### src/rtl/serial_sub_pkg.sv
`default_nettype none
// ============================================================================
//  Module      : serial_sub_pkg
//  Description : Shared definitions for the bit-serial subtractor: the FSM
//                state encoding and the default operand width.
//  Revision    : 1.0 - initial release
// ============================================================================
package serial_sub_pkg;

    // Operand / difference width used when the instantiating level does not
    // override it.
    localparam int c_default_width = 8;

    // Controller states: waiting, shifting one bit per cycle, result valid.
    typedef enum logic [1:0] {
        IDLE = 2'd0,
        RUN  = 2'd1,
        DONE = 2'd2
    } state_t;

endpackage : serial_sub_pkg
`default_nettype wire

### src/rtl/serial_sub_full_sub.sv
`default_nettype none
// ============================================================================
//  Module      : full_sub
//  Description : Combinational one-bit full subtractor. Produces the
//                difference bit and the borrow into the next bit position.
//  Revision    : 1.0 - initial release
// ============================================================================
module full_sub (
    input  logic a,
    input  logic b,
    input  logic bin,
    output logic diff,
    output logic bout
);

    logic w_axb;

    // A borrow is generated when b exceeds a, and propagated when the two
    // operand bits are equal.
    always_comb begin
        w_axb = a ^ b;
        diff  = w_axb ^ bin;
        bout  = (~a & b) | (~w_axb & bin);
    end

endmodule : full_sub
`default_nettype wire

### src/rtl/serial_sub.sv
`default_nettype none
// ============================================================================
//  Module      : serial_sub
//  Description : Bit-serial subtractor. Computes a - b - bin one bit per
//                clock, LSB first, and reports the result with a one-cycle
//                done pulse together with the final borrow.
//  Revision    : 1.0 - initial release
// ============================================================================
module serial_sub
    import serial_sub_pkg::*;
#(
    parameter int WIDTH = c_default_width
) (
    input  logic             clk,
    input  logic             rst_n,
    input  logic             start,
    input  logic [WIDTH-1:0] a,
    input  logic [WIDTH-1:0] b,
    input  logic             bin,
    output logic             busy,
    output logic             done,
    output logic [WIDTH-1:0] diff,
    output logic             bout
);

    localparam int             c_cw   = $clog2(WIDTH);
    localparam logic [c_cw-1:0] c_last = c_cw'(WIDTH - 1);
    localparam logic [c_cw-1:0] c_one  = c_cw'(1);

    state_t           r_state;
    logic             r_armed;
    logic [c_cw-1:0]  r_cnt;
    logic [WIDTH-1:0] r_a;
    logic [WIDTH-1:0] r_b;
    logic [WIDTH-1:0] r_diff;
    logic             r_br;
    logic             r_bout;
    logic             r_busy;
    logic             r_done;

    logic             w_d;
    logic             w_br_next;
    logic             w_accept;

    // Per-bit arithmetic always works on the current LSB of the shifting
    // operand registers.
    full_sub u_bit (
        .a    (r_a[0]),
        .b    (r_b[0]),
        .bin  (r_br),
        .diff (w_d),
        .bout (w_br_next)
    );

    // A new operation may begin from IDLE or straight out of DONE, but never
    // on the first edge after reset release (r_armed is still low then).
    always_comb begin
        w_accept = r_armed && start && ((r_state == IDLE) || (r_state == DONE));
    end

    // Controller, operand shifters and result registers.
    always_ff @(posedge clk or negedge rst_n) begin
        if (!rst_n) begin
            r_state <= IDLE;
            r_armed <= 1'b0;
            r_cnt   <= '0;
            r_a     <= '0;
            r_b     <= '0;
            r_diff  <= '0;
            r_br    <= 1'b0;
            r_bout  <= 1'b0;
            r_busy  <= 1'b0;
            r_done  <= 1'b0;
        end else begin
            r_armed <= 1'b1;
            case (r_state)
                IDLE, DONE: begin
                    r_done <= 1'b0;
                    if (w_accept) begin
                        r_a     <= a;
                        r_b     <= b;
                        r_br    <= bin;
                        r_cnt   <= '0;
                        r_busy  <= 1'b1;
                        r_state <= RUN;
                    end else begin
                        r_state <= IDLE;
                    end
                end
                RUN: begin
                    // Shifting in from the top: after WIDTH shifts the bit
                    // produced in step i has landed at position i.
                    r_diff <= {w_d, r_diff[WIDTH-1:1]};
                    r_a    <= r_a >> 1;
                    r_b    <= r_b >> 1;
                    r_br   <= w_br_next;
                    if (r_cnt == c_last) begin
                        r_bout  <= w_br_next;
                        r_busy  <= 1'b0;
                        r_done  <= 1'b1;
                        r_state <= DONE;
                    end else begin
                        r_cnt <= r_cnt + c_one;
                    end
                end
                default: begin
                    r_busy  <= 1'b0;
                    r_done  <= 1'b0;
                    r_state <= IDLE;
                end
            endcase
        end
    end

    always_comb begin
        busy = r_busy;
        done = r_done;
        diff = r_diff;
        bout = r_bout;
    end

endmodule : serial_sub
`default_nettype wire

### config.mk
export PLATFORM = ihp-sg13g2
export DESIGN_NAME = serial_sub
export DESIGN_NICKNAME = d
export VERILOG_FILES = /design/src/rtl/serial_sub_pkg.sv /design/src/rtl/serial_sub_full_sub.sv /design/src/rtl/serial_sub.sv
export SDC_FILE = /design/constraint.sdc
export NUM_CORES = 1
export LEC_CHECK = 0
export BUFFER_PORTS_ARGS = -buffer_cell sg13g2_buf_2
export CORE_MARGIN = 35
export CORE_UTILIZATION = 35
export DETAILED_ROUTE_END_ITERATION = 8
export RECOVER_POWER = 50
export SETUP_SLACK_MARGIN = 0.5
export SLEW_MARGIN = 20
export SYNTH_ARGS = -nofsm -noshare
export SYNTH_HDL_FRONTEND = slang
export SYNTH_SLANG_ARGS = --single-unit
### constraint.sdc
create_clock -name clk -period 1.05 [get_ports clk]
set_input_delay 0.315 -clock clk [delete_from_list [all_inputs] [get_ports clk]]
set_output_delay 0.315 -clock clk [all_outputs]
set_load 0.02 [all_outputs]
### ihp-sg13g2_excerpts/config.mk
# From ihp-sg13g2/config.mk (excerpt)
# The design's config.mk overrides what is set with ?=.
export DONT_USE_CELLS += \
sg13g2_lgcp_1 \
sg13g2_sighold \
sg13g2_slgcp_1 \
sg13g2_dfrbp_2
export IO_PLACER_V ?= Metal2
export IO_PLACER_H ?= Metal3
export MIN_ROUTING_LAYER    ?= Metal2
export MAX_ROUTING_LAYER    ?= Metal5
### ihp-sg13g2_excerpts/tech.lef
# From ihp-sg13g2/lef/sg13g2_tech.lef (excerpt)
LAYER Metal1
  TYPE ROUTING ;
  DIRECTION HORIZONTAL ;
  PITCH 0.42 ;
  WIDTH 0.16 ;
END Metal1
LAYER Metal2
  TYPE ROUTING ;
  DIRECTION VERTICAL ;
  PITCH 0.48 ;
  WIDTH 0.20 ;
END Metal2
LAYER Metal3
  TYPE ROUTING ;
  DIRECTION HORIZONTAL ;
  PITCH 0.42 ;
  WIDTH 0.20 ;
END Metal3
LAYER Metal4
  TYPE ROUTING ;
  DIRECTION VERTICAL ;
  PITCH 0.48 ;
  WIDTH 0.20 ;
END Metal4
LAYER Metal5
  TYPE ROUTING ;
  DIRECTION HORIZONTAL ;
  PITCH 0.42 ;
  WIDTH 0.20 ;
END Metal5
# From ihp-sg13g2/lef/sg13g2_stdcell.lef (excerpt)
SITE CoreSite
  CLASS CORE ;
  SIZE 0.48 BY 3.78 ;
END CoreSite
### ihp-sg13g2_excerpts/setRC.tcl
# From ihp-sg13g2/setRC.tcl (excerpt)
# Resistance in kohm and capacitance in pF, per um of wire. Final timing uses extracted values instead.
set_layer_rc -layer Metal2 -resistance 2.53519E-03 -capacitance 1.69121E-04
set_layer_rc -layer Metal3 -resistance 1.54329E-03 -capacitance 1.82832E-04
set_layer_rc -layer Metal4 -resistance 6.31424E-04 -capacitance 1.66454E-04
set_layer_rc -layer Metal5 -resistance 6.84051E-04 -capacitance 8.57431E-05
set_wire_rc -signal -resistance 2.07259E-03 -capacitance 1.73072E-04
set_wire_rc -clock -resistance 2.48603E-03 -capacitance 1.44812E-04
### ihp-sg13g2_excerpts/cells.lib
/* Parts of the Liberty data used for synthesis and timing (excerpt, values as in the source). It
   holds, for a selection of cell families, the type with the most instances after synthesis (run
   1). It also covers part of the worst setup path after layout (run 1). Some of that path's arcs
   have their delay table, with only the index points near the path's slews and loads. Other cells,
   attributes and tables are omitted. */
/* ihp-sg13g2/lib/sg13g2_stdcell_typ_1p20V_25C.lib */
library (sg13g2_stdcell_typ_1p20V_25C) {
  delay_model : table_lookup;
  capacitive_load_unit (1,pf);
  leakage_power_unit : "1pW";
  time_unit : "1ns";
  voltage_unit : "1V";
  nom_temperature : 25;
  nom_voltage : 1.2;
  operating_conditions (sg13g2_stdcell_typ_1p20V_25C) {
    process : 1;
    temperature : 25;
    voltage : 1.2;
  }
  lu_table_template (TIMING_DELAY_7x7ds1) {
    variable_1 : input_net_transition;
    variable_2 : total_output_net_capacitance;
  }
  cell (sg13g2_a22oi_1) {
    area : 10.8486;
    cell_leakage_power : 138.865;
    pin (Y) {
      direction : "output";
      function : "!((A1*A2)+(B1*B2))";
    }
    pin (A1) {
      direction : "input";
      capacitance : 0.00310361;
    }
    pin (A2) {
      direction : "input";
      capacitance : 0.00309569;
    }
    pin (B1) {
      direction : "input";
      capacitance : 0.00303787;
    }
    pin (B2) {
      direction : "input";
      capacitance : 0.00301539;
    }
  }
  cell (sg13g2_buf_8) {
    area : 23.5872;
    pin (X) {
      direction : "output";
      function : "A";
      timing () {
        related_pin : "A";
        timing_sense : positive_unate;
        timing_type : combinational;
        cell_rise (TIMING_DELAY_7x7ds1) {
          index_1 ("0.0186, 0.0966");
          index_2 ("0.001, 0.1872");
          values ( \
            "0.0558704, 0.128711", \
            "0.0936785, 0.167695" \
          );
        }
      }
    }
    pin (A) {
      direction : "input";
      capacitance : 0.00856578;
    }
  }
  cell (sg13g2_dfrbpq_1) {
    area : 48.9888;
    cell_leakage_power : 510.516;
    pin (Q) {
      direction : "output";
      function : "IQ";
      timing () {
        related_pin : "CLK";
        timing_sense : non_unate;
        timing_type : rising_edge;
        cell_rise (TIMING_DELAY_7x7ds1) {
          index_1 ("0.0186, 0.0966");
          index_2 ("0.001, 0.0234");
          values ( \
            "0.156312, 0.221556", \
            "0.193883, 0.259702" \
          );
        }
      }
    }
    pin (CLK) {
      direction : "input";
      capacitance : 0.00276968;
    }
    pin (D) {
      direction : "input";
      capacitance : 0.00141962;
    }
    pin (RESET_B) {
      direction : "input";
      capacitance : 0.00508666;
    }
    ff (IQ,IQN) {
      clear : "RESET_B'";
      clocked_on : "CLK";
      next_state : "D";
    }
  }
  cell (sg13g2_inv_1) {
    area : 5.4432;
    cell_leakage_power : 63.0032;
    pin (Y) {
      direction : "output";
      function : "!(A)";
    }
    pin (A) {
      direction : "input";
      capacitance : 0.00286745;
    }
  }
  cell (sg13g2_mux2_1) {
    area : 18.144;
    cell_leakage_power : 246.339;
    pin (X) {
      direction : "output";
      function : "(!S*A0)+(S*A1)";
    }
    pin (A0) {
      direction : "input";
      capacitance : 0.00278055;
    }
    pin (A1) {
      direction : "input";
      capacitance : 0.00288461;
    }
    pin (S) {
      direction : "input";
      capacitance : 0.00505031;
    }
  }
  cell (sg13g2_nand2_1) {
    area : 7.2576;
    cell_leakage_power : 81.2456;
    pin (Y) {
      direction : "output";
      function : "!(A*B)";
    }
    pin (A) {
      direction : "input";
      capacitance : 0.00288593;
    }
    pin (B) {
      direction : "input";
      capacitance : 0.00297812;
    }
  }
}
* Yosys cells after proc, flatten, opt, wreduce, memory -nomap -nowiden *
Cells that the tools add are included.

operators by class
  muxes and demuxes = 17
  eq/ne operators = 6
  reductions and logical operators = 10
  bitwise logic cells = 7
  add/subtract/negate cells = 1

operators with widths
  operator             number
  $pmux 8 s2           2
  $mux 8               2
  $mux 1               6
  $mux 3               2
  $ne 2x2->1 const B   3
  $pmux 3 s2           1
  $reduce_and 2->1     3
  $pmux 1 s2           2
  $pmux 2 s2           1
  $add 3x1->3 const B  1
  $eq 3x3->1 const B   1
  $reduce_and 3->1     1
  $and 1x1->1          2
  $eq 2x1->1 const B   1
  $eq 2x2->1 const B   1
  $logic_and 1x1->1    2
  $logic_not 2->1      1
  $mux 2               1
  $not 1->1            2
  $reduce_bool 2->1    1
  $reduce_or 2->1      1
  $xor 1x1->1          2
  $logic_or 1x1->1     1
  $or 1x1->1           1

storage, ports and cells
  bits in registers = 34
  output and inout port bits = 11
  input bits = 20
  word-level logic and storage cells = 51

* Longest topological paths before layout *
Gate-level depths: netlist (run 1).

  depth after elaboration = 5
  depth in mapped cells = 6
  mapped depth without buffers = 4

* Cells and area by module *
A second synthesis (run 1) with hierarchy kept.

second synthesis, totals
  cell total of the unflattened synthesis = 113
  area total of the unflattened synthesis = 2752.4 um2

modules (own cells, without submodules)
  module      seq. area each (um2)  times used  cells each  area an instance (um2)
  serial_sub  1616.6                1           108         2699.8
  full_sub    0.0                   1           5           52.6

* Worst setup path before layout (run 1) *
OpenSTA, ideal clock, no wires.

  kind = in2reg
  start point = input start
  end point = register r_b[0]
  arrival time = 0.736 ns
  required time = 0.923 ns
  path slack = 0.187 ns
  setup time = 0.127 ns
  buffers on the path = 1
  cell stages on the path = 5
  path through = nand2_2 -> nor2_2 -> buf_8 -> a21oi_2 -> a22oi_1

between the ends
  longest elaborated chain between the ends = 4

RTL lines
  item                               RTL line          text
  start, declared                    serial_sub.sv:16  input logic start,
  $logic_and 1x1->1 (2 in a row)     serial_sub.sv:58  w_accept = r_armed && start && ((r_state == IDLE) || (r_state == DONE));
  $ne 2x2->1 (no source line)        -
  $reduce_and 2->1 (no source line)  -
  end signal, assigned               serial_sub.sv:95  r_b <= r_b >> 1;
  end, declared                      serial_sub.sv:34  logic [WIDTH-1:0] r_b;

Every way passes these cells.
A chain may end at the register's enable or synchronous reset.

* Use of the excerpt's cells after synthesis (run 1) *
cells by type
  cell              number  total area (um2)
  dfrbpq_1          33      1616.6
  nand2_1           19      137.9
  inv_1             18      98.0
  a22oi_1           15      162.7
  mux2_1            8       145.2
  buf_8             1       23.6
  other types (17)  51      553.4
  total             145     2737.4

* Worst setup path after layout (run 1), arc by arc *
Extracted parasitics: loads include the wires, and delays are computed at the effective capacitance, not at the whole load.

launch
  kind = reg2out
  clock arrival at the launching flip-flop = 0.2199 ns

arcs
  cell      pins      transitions   input wire delay (ns)  slew at the input (ns)  fanout  output load (pF)  cell delay (ns)
  dfrbpq_1  CLK -> Q  rise -> rise  0.0000                 0.0403                  3       0.0182            0.2169
  buf_8     A -> X    rise -> rise  0.0002                 0.0817                  1       0.0241            0.0955

end of the path
  arrival time = 0.5330 ns
  required time = 0.7350 ns
  path slack = 0.2020 ns

==> impl_metrics.csv, run 1 <==
group,metric,value,unit
place,globalplace.congestion,0.505,
critical_path,crit_path_buffers_inverters,1,
pwr,totalPowerFinal,5730,uW
critical_path,timing_worst_setup_path_type,"reg -> out",
place,io_buffers,30,
critical_path,timing.critical_path.arrival,0.53,ns
timing,unrepaired_setup_endpoints_after_global_routing,"yes",
cells_and_area,diodes,0,
timing,fmax,1180,MHz
cts,cts-buffers-inserted,9,
pwr,vdd.ir_drop.worst,10800,uV
routing,num_vias,1226,
timing,post-route-min-period,0.848,ns
place,estimated_wirelength_of_the_detail_placed_design,4010,um
cells_and_area,nFillCells,416,
cts,clk_root_buffer_cell,"buf_4",
pwr,cellLeakagePower,0.252,uW
logic_synthesis,yosys_register_bits,33,
critical_path,critical_path_required,0.73,ns
routing,drt-initial-drc-count,82,
die,die_w,158,um
run,max-cap-violations,0,
critical_path,critPathLaunchType,"flop",
cts,clock-sinks,33,
critical_path,worstSetupEndpointType,"output pin",
timing,drv_fanout,0,
critical_path,worst-path-max-fanout,3,
cells_and_area,layout-area-overhead-vs-synth,39.0,%
timing,setup_total_negative_slack,0,ns
logic_synthesis,synth.net_count,165,
die,io_pins,31,
global_routing,maximum_number_of_pins_on_one_net_before_global_route_repair,9,
timing,skew,0.00244,ns
die,placement_rows,22,
global_routing,grt_overflow_total,0,
run_status,outcome,"completed",
timing,setup_viol,0,
critical_path,slowest_cell_on_crit_path,"dfrbpq_1",
logic_synthesis,synth.avg_cell_area,18.9,um2
critical_path,crit_path_max_incr_delay,0.22,ns
pwr,power_density,1510,mW/mm2
hold_path,min-delay-path-class,"in -> reg",
logic_synthesis,synth_largest_type_area_fraction,59.1,%
routing,firstDrtPassIters,4,
die,core_box_area,0.00734,mm2
cells_and_area,mostFrequentLayoutCells,"buf_2, buf_1, inv_1",
logic_synthesis,netlist_top_cells_area,"dfrbpq_1, a22oi_1, mux2_1",
logic_synthesis,synth_top_area_cell,"dfrbpq_1",
global_routing,global_route_usage_over_all_layers,2.99,%
cts,cts_tree,"done",
global_routing,grt_pass1_wl,8330,um
cts,worstSkewPairLatency,0.22,ns
routing,drt_wl_total,5600,um
critical_path,crit_chain,"buf_8",
timing,worst-slew-pin-transition,0.239,ns
logic_synthesis,synthesis.instances,145,
critical_path,top_family_by_delay_on_critical_path,"flip-flops",
place,placement.setup.worst_slack,0.0618,ns
die,dieHeight,158,um
logic_synthesis,ys_types,23,
timing,final_hold_viol_count,0,
global_routing,vias_in_the_first_global_route,1311,
cells_and_area,post_route_cells_drive_above_1_share,39.9,%
die,die-area,0.0251,mm2
die,floorplan.tapcells,0,
routing,final_antenna_net_count,0,
die,initial_utilization,37.3,%
timing,finalWorstSetupSlack,0.202,ns
global_routing,antenna_found_initial,0,
routing,drcViolationCount,0,
cts,cts.path.max_buffers,2,
logic_synthesis,netlist_area,0.00274,mm2
routing,viasPerCell,5.38,
timing,max-slew-margin-rel,90.5,%
cells_and_area,finish.net_count,243,
timing,timing.final.crit_share,80.8,%
cts,cts.reportedPaths.clkPinSlew,0.04,ns
logic_synthesis,synthesis.yosys.warnings,1,
cts,clock_h_tree_levels,3,
logic_synthesis,synth-seq-area-share,59.1,%
timing,report.final.slew_viol_count,0,
routing,detail_route.wl_per_cell,24.6,um
[registers in the layout, summed over array words and instances, names as in the netlist]
name     cells
r_a          8
r_armed      1
r_state      2
r_br         1
diff         8
r_b          8
r_cnt        3
busy         1
bout         1
[kinds of logic (layout without fill, tap and decap cells)]
group | Yosys count | count (layout) | share of synthesized area [%]
AO/OA/AOI/OAI | 39 | 39 | 15.4
flip-flops | 33 | 33 | 59.1
multiplexers | 8 | 8 | 5.30
XOR/XNOR | 3 | 3 | 1.59
other | 1 | 1 | 0.265
buffers and inverters | 27 | 110 | 8.22
AND/OR/NAND/NOR | 34 | 34 | 10.2
[area by class of cell]
cell class | instances | area [um2] | share of cell area, %
timing repair buffer | 76 | 954 | 25.1
tie | 1 | 7.26 | 0.191
clock buffer | 9 | 131 | 3.43
sequential | 33 | 1640 | 43.2
inverter | 18 | 98.0 | 2.58
multi-input combinational | 84 | 934 | 24.6
clock inverter | 7 | 38.1 | 1.00
[synthesized netlist by cell type]
cell / instances
dfrbpq_1: 33
nand2_1: 19
inv_1: 18
a22oi_1: 15
a21oi_1: 10
mux2_1: 8
nand3_1: 7
a21oi_2: 6
buf_4: 6
o21ai_1: 6
a21o_1: 2
nand2b_1: 2
nor2_1: 2
xor2_1: 2
buf_1: 1
buf_2: 1
buf_8: 1
nand2_2: 1
nor2_2: 1
nor2b_2: 1
or2_2: 1
tiehi: 1
xnor2_1: 1
[through the flow]
stage / cell area, um2 / util, % / std cells / hold slack (ns)
after floorplan: 2790 / - / 145 / 0.266
after global placement: 3160 / 43.1 / 186 / 0.277
after detailed placement: 3160 / 43.1 / 186 / 0.283
after CTS: 3770 / 51.3 / 225 / 0.257
after global routing: 3800 / 51.8 / 228 / 0.263
final: 3800 / 51.8 / 228 / 0.266
[routing by layer]
metal | routed length (um) | vias up | global-route usage, %
Metal5 | 0 | - | 0
Metal1 | - | 671 | -
Metal3 | 2420 | 13 | 4.89
Metal4 | 46 | 0 | 0
Metal2 | 3140 | 542 | 7.32
[power breakdown]
| part | switching, uW | internal (uW) |
|---|---|---|
| registers | 258 | 2550 |
| clock network | 317 | 334 |
| logic | 924 | 1350 |
| total | 1500 | 4230 |
[final timing paths]
| check | from | to | slack, ns | cells after the start |
|---|---|---|---|---|
| worst max register to register | r_state[1] | r_b[0] | 0.24 | 6 |
| worst min register to register | r_b[4] | r_b[4] | 0.30 | 2 |
| worst max-delay path | r_state[1] | done | 0.20 | 1 |
| worst min-delay path | a[7] | r_a[7] | 0.27 | 3 |
| max in group asynchronous | rst_n | bout | 0.24 | 3 |
| min in group asynchronous | rst_n | r_a[5] | 0.37 | 1 |
[what timing repair did]
action	CTS	global route
gates resized for setup	36	11
setup buffers	23	3
endpoints found under the hold margin	0	0
hold buffers	0	0
cloned	0	0
pin swaps	18	6
endpoints found under the setup margin	57	44
(Power assumes the default switching activity.)
==> inputs of run 2 (changes only) <==
- clock period: 1.05 -> 0.8 ns (I/O delays scaled with it)
==> impl_metrics.csv, run 2 (synthesis gave the netlist of run 1 again) <==
group,metric,value,unit
critical_path,crit_path_buffers_inverters,3,
place,io_buffers,30,
cells_and_area,mostFrequentLayoutCells,"buf_1, buf_8, inv_1",
run,max-cap-violations,0,
global_routing,global_route_metal2_usage,7.47,%
critical_path,slowest_cell_on_crit_path,"dfrbpq_2",
pwr,power_density,1920,mW/mm2
timing,final_hold_viol_count,0,
timing,finalWorstSetupSlack,-0.0133,ns
global_routing,grt_pass1_wl,8600,um
global_routing,grt.busiest_layer,"Metal2",
run_status,outcome,"finished, violations left",
critical_path,crit_top_cell,"buf_8",
timing,post-route-min-period,0.813,ns
timing,report.final.slew_viol_count,0,
global_routing,antenna_found_initial,0,
cells_and_area,layout-area-overhead-vs-synth,51.8,%
routing,drt-initial-drc-count,59,
die,initial_utilization,37.3,%
routing,firstDrtPassIters,4,
die,die-area,0.0251,mm2
routing,viasPerCell,5.43,
timing,drv_fanout,0,
routing,drt_wl_total,5940,um
timing,unrepaired_setup_endpoints_after_global_routing,"yes",
pwr,cellLeakagePower,0.239,uW
cells_and_area,post-route-cell-area,0.00416,mm2
cts,clock-sinks,33,
cells_and_area,diodes,0,
cts,clock_h_tree_levels,3,
critical_path,top_family_by_delay_on_critical_path,"buffers and inverters",
global_routing,vias_in_the_first_global_route,1334,
global_routing,grt_overflow_total,0,
global_routing,global_route.usage.metal4,0,%
critical_path,crit_chain,"buf_2 -> nor2_2 -> buf_8 -> buf_8 -> a21oi_2 -> a22oi_1",
critical_path,worstSetupEndpointType,"flop",
cts,cts-buffers-inserted,9,
cts,cts_tree,"done",
cts,worstSkewPairLatency,0.22,ns
die,die_w,158,um
timing,skew,0.00370,ns
die,floorplan.tapcells,0,
global_routing,gr-usage-metal3,5.13,%
die,dieHeight,158,um
critical_path,timing_worst_setup_path_type,"reg -> reg",
cells_and_area,layout.cells.most_common,"buf_1",
timing,worst-slew-pin-transition,0.221,ns
cts,cts.hold.buffers_added,0,
critical_path,critical_path_required,0.89,ns
place,globalplace.congestion,0.501,
timing,max-slew-margin-rel,91.2,%
die,core_box_area,0.00734,mm2
timing,timing.final.crit_share,102,%
die,io_pins,31,
pwr,vdd.ir_drop.worst,12300,uV
place,postPlaceCellArea,0.00326,mm2
timing,setup_viol,4,
routing,drcViolationCount,0,
routing,final_antenna_net_count,0,
place,estimated_wirelength_of_the_detail_placed_design,3970,um
critical_path,critPathLaunchType,"flop",
global_routing,global_route_usage_over_all_layers,3.09,%
hold_path,min-delay-path-class,"in -> reg",
cts,clk_root_buffer_cell,"buf_4",
die,placement_rows,22,
place,placedCellCount,193,
cells_and_area,post_layout_nonfiller_instances,237,
cells_and_area,finish.net_count,252,
critical_path,worst-path-max-fanout,7,
timing,fmax,1230,MHz
cts,cts.path.max_buffers,2,
critical_path,timing.critical_path.arrival,0.90,ns
cells_and_area,post_route_cells_drive_above_1_share,43.0,%
routing,num_vias,1287,
critical_path,crit_path_max_incr_delay,0.21,ns
cts,cts.reportedPaths.clkPinSlew,0.04,ns
global_routing,maximum_number_of_pins_on_one_net_before_global_route_repair,9,
run_status,violated_checks,"setup timing",
routing,detail_route.wl_per_cell,25.1,um
## run 2: final timing paths
check | startpoint | cells after the start | endpoint | slack [ns]
max | r_state[0] | 6 | r_b[4] | -0.01
min | b[7] | 3 | r_b[7] | 0.19
max reg2reg | r_state[0] | 6 | r_b[4] | -0.01
min reg2reg | r_b[7] | 2 | r_b[7] | 0.29
max in group asynchronous | rst_n | 3 | r_cnt[2] | 0.10
min in group asynchronous | rst_n | 2 | r_a[1] | 0.33
## run 2: worst register-to-register path, delay by kind of cell (launching register included)
family,cells,stage delay (ns)
AO/OA/AOI/OAI,2,0.14
flip-flops,1,0.21
buffers and inverters,3,0.27
AND/OR/NAND/NOR,1,0.08
## run 2: power breakdown
group / switching (uW) / internal (uW) / total [uW]
clock network: 422 / 438 / 860
logic: 1350 / 2130 / 3470
registers: 331 / 3330 / 3660
## run 2: layout make-up
type | count | area, um2
Sequential cell | 33 | 1640
Multi-Input combinational cell | 84 | 967
Tie cell | 1 | 7.26
Inverter | 18 | 98.0
Clock buffer | 9 | 131
Clock inverter | 7 | 38.1
Fill cell | 394 | 3190
Timing Repair Buffer | 85 | 1280
## run 2: timing repair
| item | in CTS | in global routing |
|---|---|---|
| setup buffers | 21 | 7 |
| pin swaps | 14 | 9 |
| endpoints found under the setup margin | 75 | 63 |
| gates resized for setup | 46 | 27 |
## run 2: per-layer routing
metal	wire length [um]	vias to the layer above
Metal1	-	694
Metal2	3370	581
Metal3	2520	12
Metal4	57	0
Metal5	0	-
## run 2: metrics by stage
stage / setup WS, ns / power (uW) / setup TNS (ns) / util, % / hold WS [ns]
2_1_floorplan: 0.0118 / 5150 / 0 / - / 0.266
3_3_place_gp: -0.0714 / 5780 / -1.03 / 44.3 / 0.279
3_5_place_dp: -0.0964 / 5820 / -1.30 / 44.3 / 0.283
4_1_cts: -0.0255 / 7520 / -0.0598 / 55.0 / 0.180
5_1_grt: -0.0481 / 8390 / -0.533 / 56.6 / 0.184
6_report: -0.0133 / 8000 / -0.0308 / 56.6 / 0.194
==> inputs of run 3 (changes only) <==
- CELL_PAD_IN_SITES_DETAIL_PLACEMENT: unset -> 0
- CELL_PAD_IN_SITES_GLOBAL_PLACEMENT: unset -> 1
- GPL_ROUTABILITY_DRIVEN: unset -> 0
- PLACE_DENSITY_LB_ADDON: unset -> 0.1
==> impl_metrics.csv, run 3 (synthesis gave the netlist of run 1 again) <==
group,metric,value,unit
cells_and_area,multi_input_gate_area_in_the_final_layout,934,um2
global_routing,maximum_number_of_pins_on_one_net_before_global_route_repair,9,
die,dieHeight,158,um
pwr,clock_share_of_power,11.0,%
routing,num_vias,1249,
timing,finalWorstSetupSlack,0.00162,ns
pwr,internal_cell_power,5840,uW
critical_path,critical_path_required,0.90,ns
place,io_buffers,30,
critical_path,crit_top_cell,"buf_2",
cts,clock_h_tree_levels,3,
hold_path,min-delay-path-class,"in -> reg",
hold_path,min_from,"b[7]",
cells_and_area,nFillCells,412,
critical_path,r2r_end,"r_b[5]",
routing,viasPerCell,5.50,
cells_and_area,diodes,0,
critical_path,worst_r2r_startpoint,"r_state[1]",
routing,detail_route.wl_per_cell,25.8,um
die,io_pins,31,
die,initial_utilization,37.3,%
global_routing,grt_overflow_total,0,
timing,skew,0.00408,ns
cts,clock-sinks,33,
pwr,power_frac_seq,46.5,%
cts,cts-buffers-inserted,9,
die,floorplan.tapcells,0,
timing,fmax,1250,MHz
die,die_w,158,um
global_routing,grt_pass1_wl,8930,um
cells_and_area,mostFrequentLayoutCells,"inv_1, buf_1, buf_2",
global_routing,vias_in_the_first_global_route,1350,
timing,timing.final.crit_share,99.8,%
critical_path,timing.critical_path.arrival,0.90,ns
critical_path,top_family_by_delay_on_critical_path,"buffers and inverters",
cts,clk_root_buffer_cell,"buf_4",
timing,worst_hold_slack,0.187,ns
timing,setup_viol,0,
pwr,cellLeakagePower,0.247,uW
critical_path,slowest_cell_on_crit_path,"dfrbpq_2",
cells_and_area,finish.net_count,242,
global_routing,antenna_found_initial,0,
timing,max-slew-margin-rel,90.4,%
global_routing,global_route_usage_over_all_layers,3.20,%
critical_path,ff2ff_setup_slack,0.002,ns
hold_path,holdPathStages,3,
hold_path,worstHoldEndpoint,"r_b[7]",
die,die-area,0.0251,mm2
cts,worstSkewPairLatency,0.22,ns
routing,drt-initial-drc-count,31,
critical_path,crit_path_buffers_inverters,3,
pwr,vdd.ir_drop.worst,10000,uV
routing,final_antenna_net_count,0,
pwr,power.net_switching,2020,uW
routing,drt_wl_total,5870,um
critical_path,reg2regPathDepth,5,
routing,drcViolationCount,0,
critical_path,critPathLaunchType,"flop",
place,estimated_wirelength_of_the_detail_placed_design,4230,um
run,max-cap-violations,0,
timing,unrepaired_setup_endpoints_after_global_routing,"yes",
timing,worst-slew-pin-transition,0.240,ns
cts,cts.hold.buffers_added,0,
critical_path,worst-path-max-fanout,8,
run_status,outcome,"completed",
cts,cts.reportedPaths.clkPinSlew,0.04,ns
cts,cts.path.max_buffers,2,
critical_path,worstSetupEndpointType,"flop",
cts,cts_tree,"done",
timing,final_hold_viol_count,0,
place,placement.setup.worst_slack,-0.115,ns
pwr,power_density,1990,mW/mm2
timing,report.final.slew_viol_count,0,
critical_path,timing_worst_setup_path_type,"reg -> reg",
critical_path,crit_chain,"buf_2 -> nor2b_2 -> buf_4 -> buf_2 -> a22oi_1",
die,core_box_area,0.00734,mm2
die,placement_rows,22,
timing,post-route-min-period,0.798,ns
timing,drv_fanout,0,
pwr,power.switching_fraction,25.7,%
routing,firstDrtPassIters,4,
cells_and_area,regArea,0.00164,mm2
cells_and_area,layout-area-overhead-vs-synth,43.9,%
critical_path,crit_path_max_incr_delay,0.20,ns
pwr,comb_power_share,42.5,%
cells_and_area,post_route_cells_drive_above_1_share,40.5,%
==> run 3: routing by layer <==
metal	wire length [um]	share of wire, %	global-route usage [%]	vias to the layer above
Metal5	0	0	0	-
Metal4	69	1.2	0	0
Metal3	2690	46	5.51	17
Metal2	3110	53	7.47	560
Metal1	-	-	-	672
==> run 3: worst register-to-register path, stage delays in order (launching register included) <==
cell and delay [ns]:
dfrbpq_2 0.20, buf_2 0.08, nor2b_2 0.08, buf_4 0.14, buf_2 0.10, a22oi_1 0.08
==> run 3: metrics by stage <==
step                      TNS, ns  std cells  area [um2]  utilization [%]  power (uW)
final                           0        227        3940             53.7        7860
after global routing       -0.434        227        3940             53.7        8300
after global placement      -1.42        194        3280             44.6        5900
after floorplan                 0        145        2810                -        5150
after detailed placement    -1.53        194        3280             44.6        5930
after CTS                       0        224        3940             53.7        7670
==> run 3: worst max path at each step <==
stage / slack [ns] / cells after the start / end / startpoint
after floorplan: 0.01 / 5 / r_b[0] / start
after global placement: -0.09 / 6 / r_b[6] / start
after detailed placement: -0.12 / 6 / r_b[5] / start
after CTS: 0.009 / 5 / busy / r_armed
after global routing: -0.04 / 5 / busy / r_armed
final: 0.002 / 5 / r_b[5] / r_state[1]
==> run 3: cell type report <==
type	instances	area share, %
Clock buffer	9	3.31
Tie cell	1	0.184
Timing Repair Buffer	75	27.7
Sequential cell	33	41.7
Inverter	18	2.49
Clock inverter	7	0.967
Multi-Input combinational cell	84	23.7
==> run 3: power groups by stage <==
stage                     logic (uW)  clock network, uW  registers, uW
after floorplan                 1410                  0           3730
after global placement          2260                  0           3640
after detailed placement        2280                  0           3650
after CTS                       3120                901           3660
after global routing            3610                977           3710
final                           3340                864           3660
==> run 3: what timing repair did <==
item	CTS	global route
hold endpoints to repair	0	0
setup endpoints to repair	74	43
gates resized for setup	33	11
cloned	0	0
pin swaps	8	9
setup buffers	14	3
